===== src/rtl/flappy_pkg.sv =====
// ---------------------------------------------------------------------------
// flappy_pkg
//   Types and screen constants used by the Flappy Bird blocks
//   (pipe_generator, display_manager, bird_physics).
//   coord_t  : 11-bit unsigned pixel coordinate
//   SCREEN_W : visible width in pixels
//   SCREEN_H : visible height in pixels
//   GAP_H    : vertical size of the gap in a pipe
// ---------------------------------------------------------------------------
package flappy_pkg;

  typedef logic [10:0] coord_t;

  localparam int SCREEN_W = 640;
  localparam int SCREEN_H = 480;
  localparam int GAP_H    = 120;

endpackage


===== src/rtl/lfsr16.sv =====
// ---------------------------------------------------------------------------
// lfsr16
//   Free-running 16-bit Fibonacci LFSR using taps 16,14,13,11.
//   It advances on every clock edge and has no enable input.
//   Ports:
//     clk   in   1   clock
//     reset in   1   asynchronous active-low reset; loads SEED
//     q     out  16  current LFSR state
//   Parameter:
//     SEED  reset value; it must be non-zero or the register locks up at 0
// ---------------------------------------------------------------------------
module lfsr16 #(
  parameter logic [15:0] SEED = 16'hACE1
) (
  input  logic        clk,
  input  logic        reset,
  output logic [15:0] q
);

  logic [15:0] state_q;
  logic [15:0] state_d;
  logic        feedback;

  // Tap 16 is bit 15, tap 14 is bit 13, tap 13 is bit 12 and tap 11 is bit 10.
  assign feedback = state_q[15] ^ state_q[13] ^ state_q[12] ^ state_q[10];
  assign state_d  = {state_q[14:0], feedback};

  always_ff @(posedge clk or negedge reset) begin
    if (!reset) begin
      state_q <= SEED;
    end else begin
      state_q <= state_d;
    end
  end

  assign q = state_q;

endmodule


===== src/rtl/pipe_generator.sv =====
// ---------------------------------------------------------------------------
// pipe_generator
//   Produces two scrolling pipes with random gap heights, plus a saturating
//   score of pipes passed by the bird.
//   Ports:
//     clk         in   1   system clock
//     reset       in   1   asynchronous active-low reset
//     tick        in   1   one-clock game-step strobe
//     enable      in   1   game running; ticks are ignored when low
//     bird_x      in   11  bird left-edge x, used for scoring
//     pipe1_x     out  11  pipe 1 x
//     pipe1_y     out  11  pipe 1 gap-top y
//     pipe2_x     out  11  pipe 2 x
//     pipe2_y     out  11  pipe 2 gap-top y
//     score       out  10  pipes passed, saturating at SCORE_MAX
//     score_pulse out  1   high for one clock whenever score changes
//   All outputs are registered.
//   Build option: define PIPE_SPEEDUP_EN to make the scroll speed increase
//   with the score as min(SPEED + score/10, 7). Without this macro the speed
//   is the constant SPEED.
// ---------------------------------------------------------------------------
module pipe_generator #(
  parameter int          SCREEN_W  = flappy_pkg::SCREEN_W,
  parameter int          SPACING   = 320,
  parameter int          GAP_MIN   = 100,
  parameter int          SPEED     = 1,
  parameter logic [15:0] LFSR_SEED = 16'hACE1,
  parameter int          SCORE_MAX = 999
) (
  input  logic        clk,
  input  logic        reset,
  input  logic        tick,
  input  logic        enable,
  input  logic [10:0] bird_x,
  output logic [10:0] pipe1_x,
  output logic [10:0] pipe1_y,
  output logic [10:0] pipe2_x,
  output logic [10:0] pipe2_y,
  output logic [9:0]  score,
  output logic        score_pulse
);

  typedef flappy_pkg::coord_t coord_t;

  localparam coord_t X_WRAP = coord_t'(SCREEN_W - 1);
  localparam coord_t X1_RST = coord_t'(SCREEN_W - SPACING - 1);
  localparam coord_t X2_RST = coord_t'(SCREEN_W - 1);
  localparam coord_t Y1_RST = coord_t'(250);
  localparam coord_t Y2_RST = coord_t'(200);
  localparam coord_t Y_BASE = coord_t'(GAP_MIN);
  localparam coord_t S_MAX  = coord_t'(SCORE_MAX);

  logic [15:0] lfsr_q;
  logic [7:0]  rnd [2];
  coord_t      x_q [2];
  coord_t      x_d [2];
  coord_t      y_q [2];
  coord_t      y_d [2];
  logic [1:0]  hit;
  logic [9:0]  score_q;
  logic [9:0]  score_d;
  logic        pulse_q;
  logic        pulse_d;
  coord_t      score_sum;
  coord_t      spd;
  logic        step;

  lfsr16 #(.SEED(LFSR_SEED)) u_lfsr (
    .clk   (clk),
    .reset (reset),
    .q     (lfsr_q)
  );

  // Each pipe takes a different byte, so two pipes that wrap on the same
  // step still get different gap heights.
  assign rnd[0] = lfsr_q[7:0];
  assign rnd[1] = lfsr_q[15:8];
  assign step   = tick & enable;

`ifdef PIPE_SPEEDUP_EN
  logic [2:0]  speed_q;
  logic [2:0]  speed_d;
  logic [9:0]  boost;
  coord_t      speed_raw;

  // The speed is computed from the registered score, so a speed change
  // takes effect one cycle after the score changes.
  always_comb begin
    boost     = score_q / 10'd10;
    speed_raw = coord_t'(SPEED) + {1'b0, boost};
    speed_d   = (speed_raw > coord_t'(7)) ? 3'd7 : speed_raw[2:0];
  end

  always_ff @(posedge clk or negedge reset) begin
    if (!reset) begin
      speed_q <= 3'(SPEED);
    end else begin
      speed_q <= speed_d;
    end
  end

  assign spd = {8'd0, speed_q};
`else
  assign spd = coord_t'(SPEED);
`endif

  always_comb begin
    for (int i = 0; i < 2; i++) begin
      x_d[i] = x_q[i];
      y_d[i] = y_q[i];
      hit[i] = 1'b0;
      if (step) begin
        // Compare against the old x before subtracting, so an x value that
        // has wrapped below zero is never stored.
        if (x_q[i] < spd) begin
          x_d[i] = X_WRAP;
          y_d[i] = Y_BASE + {3'b000, rnd[i]};
        end else begin
          x_d[i] = x_q[i] - spd;
          // A pipe scores when it moves past the bird; a wrap never scores.
          hit[i] = (x_q[i] > bird_x) && (x_d[i] <= bird_x);
        end
      end
    end
    score_sum = {1'b0, score_q} + {10'd0, hit[0]} + {10'd0, hit[1]};
    if (score_sum > S_MAX) begin
      score_sum = S_MAX;
    end
    score_d = score_sum[9:0];
    // When the score is saturated no pulse is produced.
    pulse_d = (score_d != score_q);
  end

  always_ff @(posedge clk or negedge reset) begin
    if (!reset) begin
      x_q[0]  <= X1_RST;
      x_q[1]  <= X2_RST;
      y_q[0]  <= Y1_RST;
      y_q[1]  <= Y2_RST;
      score_q <= 10'd0;
      pulse_q <= 1'b0;
    end else begin
      x_q[0]  <= x_d[0];
      x_q[1]  <= x_d[1];
      y_q[0]  <= y_d[0];
      y_q[1]  <= y_d[1];
      score_q <= score_d;
      pulse_q <= pulse_d;
    end
  end

  assign pipe1_x     = x_q[0];
  assign pipe1_y     = y_q[0];
  assign pipe2_x     = x_q[1];
  assign pipe2_y     = y_q[1];
  assign score       = score_q;
  assign score_pulse = pulse_q;

endmodule

===== config.mk =====
export PLATFORM = ihp-sg13g2
export DESIGN_NAME = pipe_generator
export DESIGN_NICKNAME = d
export VERILOG_FILES = /design/src/rtl/flappy_pkg.sv /design/src/rtl/lfsr16.sv /design/src/rtl/pipe_generator.sv
export SDC_FILE = /design/constraint.sdc
export NUM_CORES = 1
export LEC_CHECK = 0
export CELL_PAD_IN_SITES_DETAIL_PLACEMENT = 1
export CELL_PAD_IN_SITES_GLOBAL_PLACEMENT = 1
export CORE_AREA = 20 20 182 137
export CTS_CLUSTER_DIAMETER = 40
export DETAILED_ROUTE_END_ITERATION = 7
export DIE_AREA = 0 0 202 157
export DONT_BUFFER_PORTS = 1
export GPL_TIMING_DRIVEN = 0
export PLACE_DENSITY = 0.74
export SLEW_MARGIN = 10
export SYNTH_ARGS = -nofsm -noshare
export SYNTH_HDL_FRONTEND = slang
export SYNTH_SLANG_ARGS = --single-unit
export TNS_END_PERCENT = 10

===== constraint.sdc =====
create_clock -name clk -period 2.8 [get_ports clk]
set_input_delay 0.14 -clock clk [delete_from_list [all_inputs] [get_ports clk]]
set_output_delay 0.14 -clock clk [all_outputs]
set_load 0.01 [all_outputs]

* Word-level counts from Yosys, hierarchy flattened
Index checks and enable logic that the tools add are counted.
Storage, ports and cells: flip-flop bits (word level) 71, bits in latches 0, bits in writable memories 0, bits in read-only memories 0, input bits 15, output and inout bits 55, memories kept 0
Operators by class: $add $sub $neg 6, $mul 0, div/mod/pow operators 0, magnitude comparators 7, equal/unequal tests 1, shift operators 0, muxes and demuxes 7, bitwise operators 4, reductions and logical operators 4
Operators by type and width (number):
- $gt A11 B11 Y1 | 2
- $le A11 B11 Y1 | 2
- $lt A11 B1 Y1 const B | 2
- $mux W11 | 2
- $sub A11 B1 Y11 const B | 2
- $add A7 B8 Y9 const A | 2
- $add A10 B1 Y11 | 1
- $add A11 B1 Y11 | 1
- $gt A11 B10 Y1 const B | 1
- $mux W10 | 1
- $ne A10 B10 Y1 | 1
- $mux W1 | 4
- $reduce_and A2 Y1 | 2
- $xor A1 B1 Y1 | 3
- $logic_and A1 B1 Y1 | 2
- $and A1 B1 Y1 | 1

* Longest topological paths before layout
Gate-level depths: netlist of the first run.
depth in word-level cells 10, gate-level depth with buffers 15

* Cells and area by module
From an unflattened synthesis of the first run, not the netlist that was laid out.
Second synthesis, totals: cells, all modules 568, area total of the unflattened synthesis 8189.7 sq um
By module, submodules not included:
- pipe_generator | instances 1, cells an instance 537, area each 7297.1 sq um, seq. area each 2498.4 sq um
- lfsr16 | instances 1, cells an instance 31, area each 892.7 sq um, seq. area each 783.8 sq um

* Worst setup path before layout of the first run
OpenSTA, ideal clock, no wires.
kind register to register, start register x_q, in the netlist pipe1_x[1], end register score_q[4] (netlist: score[4]), setup time 134 ps, arrival 1902 ps, data required time 2666 ps, slack 764 ps, cell stages (with the launch flop) 14, buffers on the path 3, cells stage by stage dfrbpq_1 -> buf_8 -> nand4_1 -> buf_4 -> nor3_1 -> mux2_1 -> a21o_1 -> or4_1 -> a21o_2 -> a221oi_1 -> a221oi_1 -> buf_2 -> nor2b_1 -> nor4_2
Between the ends: cells in the longest elaborated chain, start to end 9, elaborated cells on any way between the ends 11, classes of those cells 3 x add/sub; 4 x order compare; 3 x mux; 1 x reduce/logical
RTL lines:
- start, declared | RTL line pipe_generator.sv:55 | coord_t x_q [2];
- $sub A11 B1 Y11 | RTL line pipe_generator.sv:119 | x_d[i] = x_q[i] - spd;
- $le A11 B11 Y1 | RTL line pipe_generator.sv:121 | hit[i] = (x_q[i] > bird_x) && (x_d[i] <= bird_x);
- $logic_and A1 B1 Y1 | RTL line pipe_generator.sv:121
- $mux W1 (*) | RTL line pipe_generator.sv:115 | if (x_q[i] < spd) begin
- $mux W1 (*) | RTL line pipe_generator.sv:112 | if (step) begin
- $add A10 B1 Y11 (*) | RTL line pipe_generator.sv:125 | score_sum = {1'b0, score_q} + {10'd0, hit[0]} + {10'd0, hit[1]};
- $add A11 B1 Y11 (*) | RTL line pipe_generator.sv:125
- $gt A11 B10 Y1 | RTL line pipe_generator.sv:126 | if (score_sum > S_MAX) begin
- $mux W10 (*) | RTL line pipe_generator.sv:126
- net score_sum[4] | RTL line pipe_generator.sv:64 | coord_t score_sum;
- end signal, assigned | RTL line pipe_generator.sv:147 | score_q <= score_d;
- end, declared | RTL line pipe_generator.sv:60 | logic [9:0] score_q;
Mark *: on every way through the listed nets, which the timed path passes. The rest lies on a longest branch. A chain may end at the register's enable or synchronous reset.

* Worst setup path after layout of the first run
start register x_q, in the netlist pipe1_x[1], end register score_q[8] (netlist: score[8])
The elaborated chain is that of the path after synthesis.

==> results of run 1 <==
## stage by stage
| step | cell area (µm²) | worst slack, ns |
|---|---|---|
| 6_report | 9330 | 0.130 |
| 2_1_floorplan | 8180 | 0.764 |
| 3_3_place_gp | 8180 | 0.518 |
| 5_1_grt | 9330 | -0.0224 |
| 4_1_cts | 9240 | 0.0274 |
| 3_5_place_dp | 8400 | 0.0509 |
## power by group
| group | switching, W | internal, W | total [W] |
|---|---|---|---|
| clock | 0.000356 | 0.000867 | 0.00122 |
| combinational | 0.000640 | 0.000394 | 0.00103 |
| sequential | 0.0000812 | 0.00147 | 0.00155 |
## critical path, delay by kind of cell, from the launching register on
kind	cells	cell delay, ns
AND/OR/NAND/NOR	4	0.72
flip-flops	1	0.18
AO/OA/AOI/OAI	5	0.79
buffers and inverters	6	0.77
XOR/XNOR	1	0.08
## sequential cells by signal (all words and copies together) (netlist names)
| signal | flops |
|---|---|
| score | 10 |
| u_lfsr.q | 16 |
| score_pulse | 1 |
| pipe1_y | 9 |
| pipe2_y | 9 |
| pipe2_x | 11 |
| pipe1_x | 11 |
## cell usage in the layout (no fill, tap or decap), drive strengths merged, types with 9 or more instances in the layout
cell,netlist,layout
nand2b,21,21
a21o,11,11
buf,51,105
nand3,20,20
or2,9,9
nor4,12,12
a22oi,9,9
o21ai,45,45
and2,17,17
a221oi,18,18
xor2,9,9
a21oi,35,35
nor3,19,19
nor2,45,45
xnor2,34,34
nand2,64,64
dfrbpq,67,67
nand4,11,11
inv,47,60
nor2b,9,9
## worst min path at each step
stage / start / end / slack (ns) / depth (start not counted)
after global placement: u_lfsr.q[1] / u_lfsr.q[2] / 0.20 / 0
after CTS: reset / pipe2_x[4] / 0.001 / 0
after detailed placement: u_lfsr.q[8] / u_lfsr.q[9] / 0.20 / 0
final: tick / pipe1_x[4] / 0.13 / 4
after global routing: tick / pipe1_x[4] / 0.12 / 4
after floorplan: u_lfsr.q[8] / u_lfsr.q[9] / 0.19 / 0
## routing by layer
metal | track usage, % | vias up | wire length [µm]
Metal4 | 0.145 | 0 | 315
Metal2 | 20.2 | 1895 | 9970
Metal1 | - | 2130 | -
Metal3 | 12.6 | 61 | 8580
Metal5 | 0 | - | 0
## repair_timing
action / CTS / global route
hold buffers: 1 / 2
endpoints found under the hold margin: 24 / 21
setup buffers: 0 / 4
resized for setup: 0 / 2
endpoints found under the setup margin: 0 / 11
## cells by family (layout without fill, tap and decap cells)
kind of cell | Yosys count | count (layout) | share of synthesized area [%]
other | 1 | 4 | 0.0889
AO/OA/AOI/OAI | 118 | 118 | 15.0
buffers and inverters | 98 | 168 | 8.52
flip-flops | 67 | 67 | 40.2
XOR/XNOR | 43 | 43 | 7.65
multiplexers | 7 | 7 | 1.56
AND/OR/NAND/NOR | 245 | 245 | 26.9
## synthesized netlist by cell type (4+ instances only)
master    instances  area share, %
a21o_1            9            1.4
a21oi_1          35            3.9
a221oi_1         18            3.2
a22oi_1           9            1.2
and2_1           17            1.9
and3_1            6           0.93
buf_1            38            3.4
buf_2             8           0.89
dfrbpq_1         67             40
inv_1            47            3.1
mux2_1            7            1.6
nand2_1          64            5.7
nand2b_1         21            2.3
nand3_1          20            2.2
nand4_1          11            1.5
nor2_1           45            4.0
nor2b_1           9            1.0
nor3_1           19            2.1
nor4_1            7           0.93
nor4_2            5            1.3
o21ai_1          45            5.0
or2_1             9            1.0
or3_1             5           0.78
or4_1             4           0.71
xnor2_1          34            6.0
xor2_1            9            1.6
## layout make-up
class	count	area share, %
multi-input cells	413	44.8
flip-flops and latches	67	35.2
clock buffers	17	8.03
plain buffers	51	4.70
repair buffers	40	3.44
inverters	47	2.74
clock inverters	13	0.758
tie cells	4	0.311
==> flow_summary.toml, run 1 <==
[hold_path]
hold_path_class = "in -> reg"

[timing]
final_max_slew_viol_count = 0
setup_tns_ns = 0
fin_crit_sh_pct = 95.4
drv_fanout = 3
holdWs_ns = 0.133
finClkSkew_ns = 0.00756
max-slew-margin-rel_pct = 74.2
setup_violations = 0
fin_crit_ns = 2.67
tightest_slew_ns = 0.646
timing.fmax_ghz = 0.374
final_hold_viol_count = 0

[worst_setup_path]
crit_chain = "buf_8 -> buf_1 -> nand4_1 -> buf_4 -> buf_1 -> nor4_2 -> buf_2 -> xnor2_1 -> a21o_1 -> or4_1 -> a21o_2 -> a221oi_1 -> a221oi_1 -> buf_4 -> nor4_1 -> a21oi_1"
startpoint = "pipe1_x[1]"
r2r_cells = 16
worst_ep_required_time_ns = 2.96
critPathKind = "reg -> reg"
ff2ff_setup_slack_ns = 0.13
worstReg2RegStart = "pipe1_x[1]"
cp_max_fo = 8
worstSetupEndpointType = "flip-flop"
slowest_stage = "or4_1"
max_stage_delay_ns = 0.26
crit_path_end = "score[8]"
cp.arrival_ns = 2.83
rr_endpoint = "score[8]"
cp-start-kind = "flip-flop"

[cells_and_area]
syn_to_final_growth_pct = 14.4
fillCellCount = 1290
final_nets = 656
diodes = 0
drive_above_1_share_pct = 6.29
fin_cells = 652
multi_input_area_um2 = 4190
utilization_pct = 50.9
seq_area_um2 = 3280

[floorplanning]
die_w_um = 202
dieHeight_um = 157
ios = 70
die-area_um2 = 31700
initial_utilization_pct = 44.5
n_tap_cell = 0
fp.coreArea_um2 = 18300
rows = 30

[clocking]
htree_levels = 4
insertion_delay_ns = 0.29
root_buffer = "buf_8"
clk_pin_slew_ns = 0.03
clock-sinks = 67
cts_tree = "done"
cts-buffers-inserted = 17
clk_path_buf_depth = 2

[flow_run]
drv_cap = 0

[place]
gp_congestion = 0.501
dp_hpwl_um = 14100
io_buffers = 0
dp.cells = 612

[global_route]
overflow = 0
antenna_found_initial = 0
grt_pass1_wl_um = 29400
grt_usage_pct = 7.98
grt_pass1_vias = 4339
grt_max_degree = 45

[logic_synthesis]
syn_area_per_cell_um2 = 14.1
ys.flop_type = "dfrbpq_1"
syn_area_um2 = 8160
synth_seq_cells = 67
ys.warnings.count = 1
synth_cells = 579
synth_cell_types = 32
ys_seq_area_share_pct = 40.2

[detailed_routing]
dr.pass1.iters = 4
viasPerCell = 6.27
postRouteWirelength_um = 18900
wl_per_cell_um = 28.9
first_iter_violations = 184
detail-route-antenna-nets = 0
drc = 0
vias = 4086

[power_and_ir_drop]
p_leak_nw = 552
peakVddDrop_mv = 4.25
powerDensity_nw_per_um2 = 408
power.total_w = 0.00381

[run_status]
status = "complete, but fails checks"
failed_checks = "fanout limit"
No activity file was read; power rests on OpenSTA's default activity.
==> run 2: changes to the inputs <==
Settings changed: ABC_AREA set to 1, CORE_AREA 20 20 182 137 to 20 20 170 128, DIE_AREA 0 0 202 157 to 0 0 190 148, PLACE_DENSITY 0.74 to 0.75.
==> run 2 against run 1 <==
Net effect:
- the run still ends with fanout limit unresolved
- cell count down 11%
- clock skew up 0.0050 ns
- synthesized cell count is 15% lower
- non-clock buffer count decreased by 27
- flip-flop and latch count unchanged
- first-iteration DRC count fell by 7.6%
- critical path depth up 7
- combinational power decreased by 12%
- critical endpoint is now score_pulse
==> flow_summary.toml, run 2 <==
[worst_setup_path]
cp.arrival_ns = 2.96
cp_max_fo = 7
startpoint = "pipe1_x[0]"
worstReg2RegStart = "pipe1_x[0]"
cp-start-kind = "flip-flop"
worstSetupEndpointType = "flip-flop"
critPathKind = "reg -> reg"
worst_ep_required_time_ns = 2.98

[flow_run]
drv_cap = 0

[global_route]
overflow = 0
grt_use_metal4_pct = 0
grt_max_degree = 29
grt_util_metal3_pct = 13.6
grtUsagemetal2_pct = 18.8
grt.busiest_layer = "Metal2"
antenna_found_initial = 0
grt_pass1_wl_um = 25200
grt_pass1_vias = 3660
grt_usage_pct = 7.97

[clocking]
cts-buffers-inserted = 17
root_buffer = "buf_8"
clock-sinks = 67
insertion_delay_ns = 0.30
htree_levels = 4
cts_tree = "done"
clk_path_buf_depth = 2
clk_pin_slew_ns = 0.03

[detailed_routing]
detail-route-antenna-nets = 0
vias = 3492
viasPerCell = 6.04
postRouteWirelength_um = 17100
first_iter_violations = 170
drc = 0
dr.pass1.iters = 4
wl_per_cell_um = 29.5

[power_and_ir_drop]
p_switching_w = 0.00107
powerDensity_nw_per_um2 = 459
p_comb_share_pct = 24.1
power.share.clock_pct = 32.6
peakVddDrop_mv = 4.43
seqPwrFrac_pct = 43.3
power.total_w = 0.00378
p_leak_nw = 430
switching_share_pct = 28.4
p_int_w = 0.00271

[logic_synthesis]
syn_area_per_cell_um2 = 14.0
synth_seq_cells = 67
yosys.cell_count.top_type = "nand2_1"
synth_top_cell_by_area = "dfrbpq_1"
ys.flop_type = "dfrbpq_1"
ys.warnings.count = 1
ys_seq_area_share_pct = 47.4
synthTopCellsByCount = "nand2_1, inv_1, dfrbpq_1"
synth_top_area_share_pct = 47.4
syn_area_um2 = 6930
synth_area_leaders = "dfrbpq_1, nand2_1, inv_1"
synth_cell_types = 32
synth_cells = 495

[cells_and_area]
fillCellCount = 1067
layout_common_cells = "nand2_1, inv_1, dfrbpq_1"
diodes = 0
largest_reg_flops = 16
final_nets = 582
layout_commonest_cell = "nand2_1"
drive_above_1_share_pct = 10.6
syn_to_final_growth_pct = 18.9

[timing]
setup_violations = 0
timing.fmax_ghz = 0.360
drv_fanout = 1
layout_setup_ws_ns = 0.0224
rsz0062_at_grt = "yes"
tightest_slew_ns = 0.378
max-slew-margin-rel_pct = 84.9
fin_crit_ns = 2.78
fin_crit_sh_pct = 99.2
finClkSkew_ns = 0.0126
final_max_slew_viol_count = 0
final_hold_viol_count = 0

[place]
dp_hpwl_um = 12100
io_buffers = 0
gp_congestion = 0.507
dp_slack_ns = -0.111

[floorplanning]
rows = 27
fp.coreArea_um2 = 15300
dieHeight_um = 148
die_w_um = 190
die-area_um2 = 28100
n_tap_cell = 0
initial_utilization_pct = 45.3
ios = 70

[hold_path]
holdCritStartpoint = "tick"
hold_path_class = "in -> reg"

[run_status]
status = "complete, but fails checks"
failed_checks = "fanout limit"
==> run 2: critical path, cell delays in order, from the launching register on <==
cell      delay, ns
dfrbpq_2       0.21
nand2_2        0.09
inv_4          0.04
nand2_2        0.06
nor2_2         0.09
nand3_1        0.15
nor2_2         0.12
nand3_1        0.12
o21ai_1        0.17
nand2_2        0.09
a221oi_1       0.18
nand2b_2       0.07
a21oi_2        0.10
a21oi_2        0.12
nor2b_2        0.10
nand4_1        0.19
nor2b_2        0.14
nand3_1        0.18
nand2_2        0.07
nand3_1        0.13
buf_8          0.13
nand2_1        0.04
nand2_1        0.05
nand2_1        0.04
==> run 2: power by group through the flow <==
stage | Combinational (W) | Sequential [W] | Clock [W]
detailed placement | 0.000827 | 0.00164 | 0
floorplan | 0.000652 | 0.00160 | 0
global route | 0.00103 | 0.00166 | 0.00128
global placement | 0.000782 | 0.00164 | 0
CTS | 0.000849 | 0.00164 | 0.00125
finish | 0.000909 | 0.00164 | 0.00123
==> run 2: metrics by stage <==
step / util [%] / TNS (ns) / hold slack, ns / area (µm²) / cells
global placement: 45.5 / 0 / 0.200 / 6950 / 498
global route: 53.9 / -1.42 / 0.165 / 8240 / 578
floorplan: - / 0 / 0.193 / 6950 / 498
CTS: 51.7 / 0 / 0.159 / 7890 / 541
detailed placement: 45.8 / -0.636 / 0.202 / 7000 / 505
finish: 53.9 / 0 / 0.172 / 8240 / 578
==> run 2: kinds of logic after synthesis <==
| group | share of synthesized area, % |
|---|---|
| AOI/OAI and AO/OA | 12.7 |
| xor gates and xnor gates | 4.61 |
| buffers and inverters | 8.04 |
| DFF | 47.4 |
| muxes | 0.524 |
| other | 0.105 |
| and+or+nand+nor | 26.7 |
==> run 2: layout make-up <==
type	count	area, µm²	area share, %
inverters	74	417	5.06
clock inverters	13	70.8	0.859
clock buffers	17	749	9.09
repair buffers	50	396	4.80
multi-input cells	339	3140	38.1
plain buffers	14	152	1.85
tie cells	4	29.0	0.352
flip-flops and latches	67	3290	39.9
==> run 2: per-layer routing <==
metal | wire length (µm) | vias to the layer above | part of all wire, %
Metal5 | 0 | - | 0
Metal2 | 8740 | 1653 | 51
Metal3 | 8110 | 50 | 47
Metal4 | 215 | 0 | 1.3
Metal1 | - | 1789 | -
==> run 2: worst paths after layout <==
check                              endpoint  slack [ns]  cells past startpoint
worst max-delay path            score_pulse        0.02                     23
worst min-delay path             pipe1_x[0]        0.17                      3
worst max register to register  score_pulse        0.02                     23
worst min register to register  u_lfsr.q[2]        0.21                      0
max in group asynchronous        pipe1_x[5]        1.83                      3
min in group asynchronous        pipe2_x[2]        0.42                      1
==> run 2: timing repair <==
| action | CTS | global route |
|---|---|---|
| endpoints found under the setup margin | 10 | 11 |
| setup buffers | 3 | 27 |
| resized for setup | 0 | 20 |
| hold endpoints to repair | 28 | 0 |
| hold buffers | 3 | 0 |
| pin swaps | 1 | 17 |
==> run 3: changes to the inputs <==
--- a/config.mk
+++ b/config.mk
@@ -10,6 +10,6 @@
 export CELL_PAD_IN_SITES_GLOBAL_PLACEMENT = 1
-export CORE_AREA = 20 20 170 128
+export CORE_AREA = 20 20 135 160
 export CTS_CLUSTER_DIAMETER = 40
 export DETAILED_ROUTE_END_ITERATION = 7
-export DIE_AREA = 0 0 190 148
+export DIE_AREA = 0 0 155 180
 export DONT_BUFFER_PORTS = 1
==> constraint.sdc (replaced) <==
create_clock -name clk -period 2.8 [get_ports clk]
set_input_delay 0.42 -clock clk [delete_from_list [all_inputs] [get_ports clk]]
set_output_delay 0.42 -clock clk [all_outputs]
set_load 0.01 [all_outputs]
==> run 3 against run 2 <==
Net effect:
- the flow still finishes with violations (fanout limit)
- critical path depth up 5
- wire length down 10%
- clock skew down 0.0062 ns
- flip-flop and latch count unchanged
- hold slack better by 0.010 ns
- first-iteration DRC count up 5.9%
==> flow_summary.toml, run 3 (same netlist as run 2, synthesis figures left out) <==
[place]
dp.cells = 505
gp_congestion = 0.507
dp_slack_ns = -0.0396
io_buffers = 0
dp_hpwl_um = 11600
placed_cell_area_um2 = 7000

[global_route]
grt_pass1_vias = 3329
antenna_found_initial = 0
grt_max_degree = 68
overflow = 0
grt_usage_pct = 7.50
grt_pass1_wl_um = 23300

[detailed_routing]
detail-route-antenna-nets = 0
vias = 3371
dr_wl_metal3_um = 6260
drc = 0
wl_metal4_um = 214
top_layer = "Metal5"
wl_metal2_um = 8860
dr.pass1.iters = 4
viasPerCell = 6.05
first_iter_violations = 180
wl_per_cell_um = 27.5
postRouteWirelength_um = 15300

[cells_and_area]
diodes = 0
fin_cells = 557
largest_reg_flops = 16
utilization_pct = 49.3
seq_area_um2 = 3290
multi_input_area_um2 = 3140
layout_common_cells = "nand2_1, inv_1, dfrbpq_1"
drive_above_1_share_pct = 10.8
final_nets = 561
syn_to_final_growth_pct = 11.2
final_area_um2 = 7700
layout_commonest_cell = "nand2_1"
fillCellCount = 1137

[timing]
final_max_slew_viol_count = 0
layout_setup_ws_ns = 0.0993
fin_crit_sh_pct = 96.5
tightest_slew_ns = 0.345
timing.fmax_ghz = 0.370
setup_violations = 0
fin_crit_ns = 2.70
drv_fanout = 1
setup_tns_ns = 0
final_hold_viol_count = 0
max-slew-margin-rel_pct = 86.2
rsz0062_at_grt = "yes"
finClkSkew_ns = 0.00632

[worst_setup_path]
worstSetupEndpointType = "flip-flop"
cp.arrival_ns = 2.92
cp_top_family = "simple AND/OR/NAND/NOR gates"
worst_ep_required_time_ns = 3.02
path_buf_inv = 5
slowest_stage = "nand4_1"
cp_max_fo = 7
path_common_cell = "nand2_2"
max_stage_delay_ns = 0.20
critPathKind = "reg -> reg"
cp-start-kind = "flip-flop"

[power_and_ir_drop]
p_leak_nw = 472
peakVddDrop_mv = 10.4
powerDensity_nw_per_um2 = 418

[floorplanning]
dieHeight_um = 180
die_w_um = 155
n_tap_cell = 0
ios = 70
die-area_um2 = 27900
rows = 36
fp.coreArea_um2 = 15600
initial_utilization_pct = 44.4

[clocking]
clock-sinks = 67
htree_levels = 4
cts_tree = "done"
clk_pin_slew_ns = 0.04
insertion_delay_ns = 0.34
root_buffer = "buf_4"
cts-buffers-inserted = 17
clk_path_buf_depth = 2

[run_status]
failed_checks = "fanout limit"
status = "complete, but fails checks"

[hold_path]
hold_path_class = "in -> async"

[flow_run]
drv_cap = 0
[run 3: cell count changes in the layout (fill, tap and decap cells not counted), sizes merged]
cell and delta:
buf -18, dlygate4sd3 -3
[run 3: cell type report]
class                      instances  share of cell area, %
sequential                        67                   42.7
multi-input combinational        339                   40.8
inverter                          74                   5.39
clock buffer                      17                   5.09
timing repair buffer              29                   2.76
buffer                            14                   1.98
clock inverter                    13                  0.919
tie                                4                  0.377
[run 3: repair_timing]
action | CTS | global route
gates resized for setup | 0 | 21
setup buffers | 1 | 22
hold buffers | 0 | 0
pin swaps | 0 | 10
endpoints found under the setup margin | 6 | 11
cloned | 0 | 0
[run 3: worst paths after layout]
check	from	to	slack [ns]	cells after the start
max	pipe2_x[0]	score_pulse	0.1	28
min	reset	score[5]	0.18	0
max reg2reg	pipe2_x[0]	score_pulse	0.1	28
min reg2reg	u_lfsr.q[8]	u_lfsr.q[9]	0.22	0
max in group asynchronous	reset	pipe2_x[3]	2.57	0
min in group clk	u_lfsr.q[8]	u_lfsr.q[9]	0.22	0
[run 3: stage by stage]
stage	hold slack (ns)	power, W
after floorplan	0.193	0.00225
after CTS	0.188	0.00321
after detailed placement	0.203	0.00246
after global placement	0.199	0.00243
after global routing	0.159	0.00341
final	0.182	0.00322
[run 3: per-layer routing]
metal,vias to the layer above,global-route usage [%]
Metal5,-,0
Metal4,5,0
Metal3,39,10.8
Metal2,1565,20.3
Metal1,1762,-
[run 3: report_power, final]
part / internal (W) / switching [W] / total, W
sequential: 0.00149 / 0.000138 / 0.00163
clock: 0.000444 / 0.000287 / 0.000732
combinational: 0.000330 / 0.000530 / 0.000861
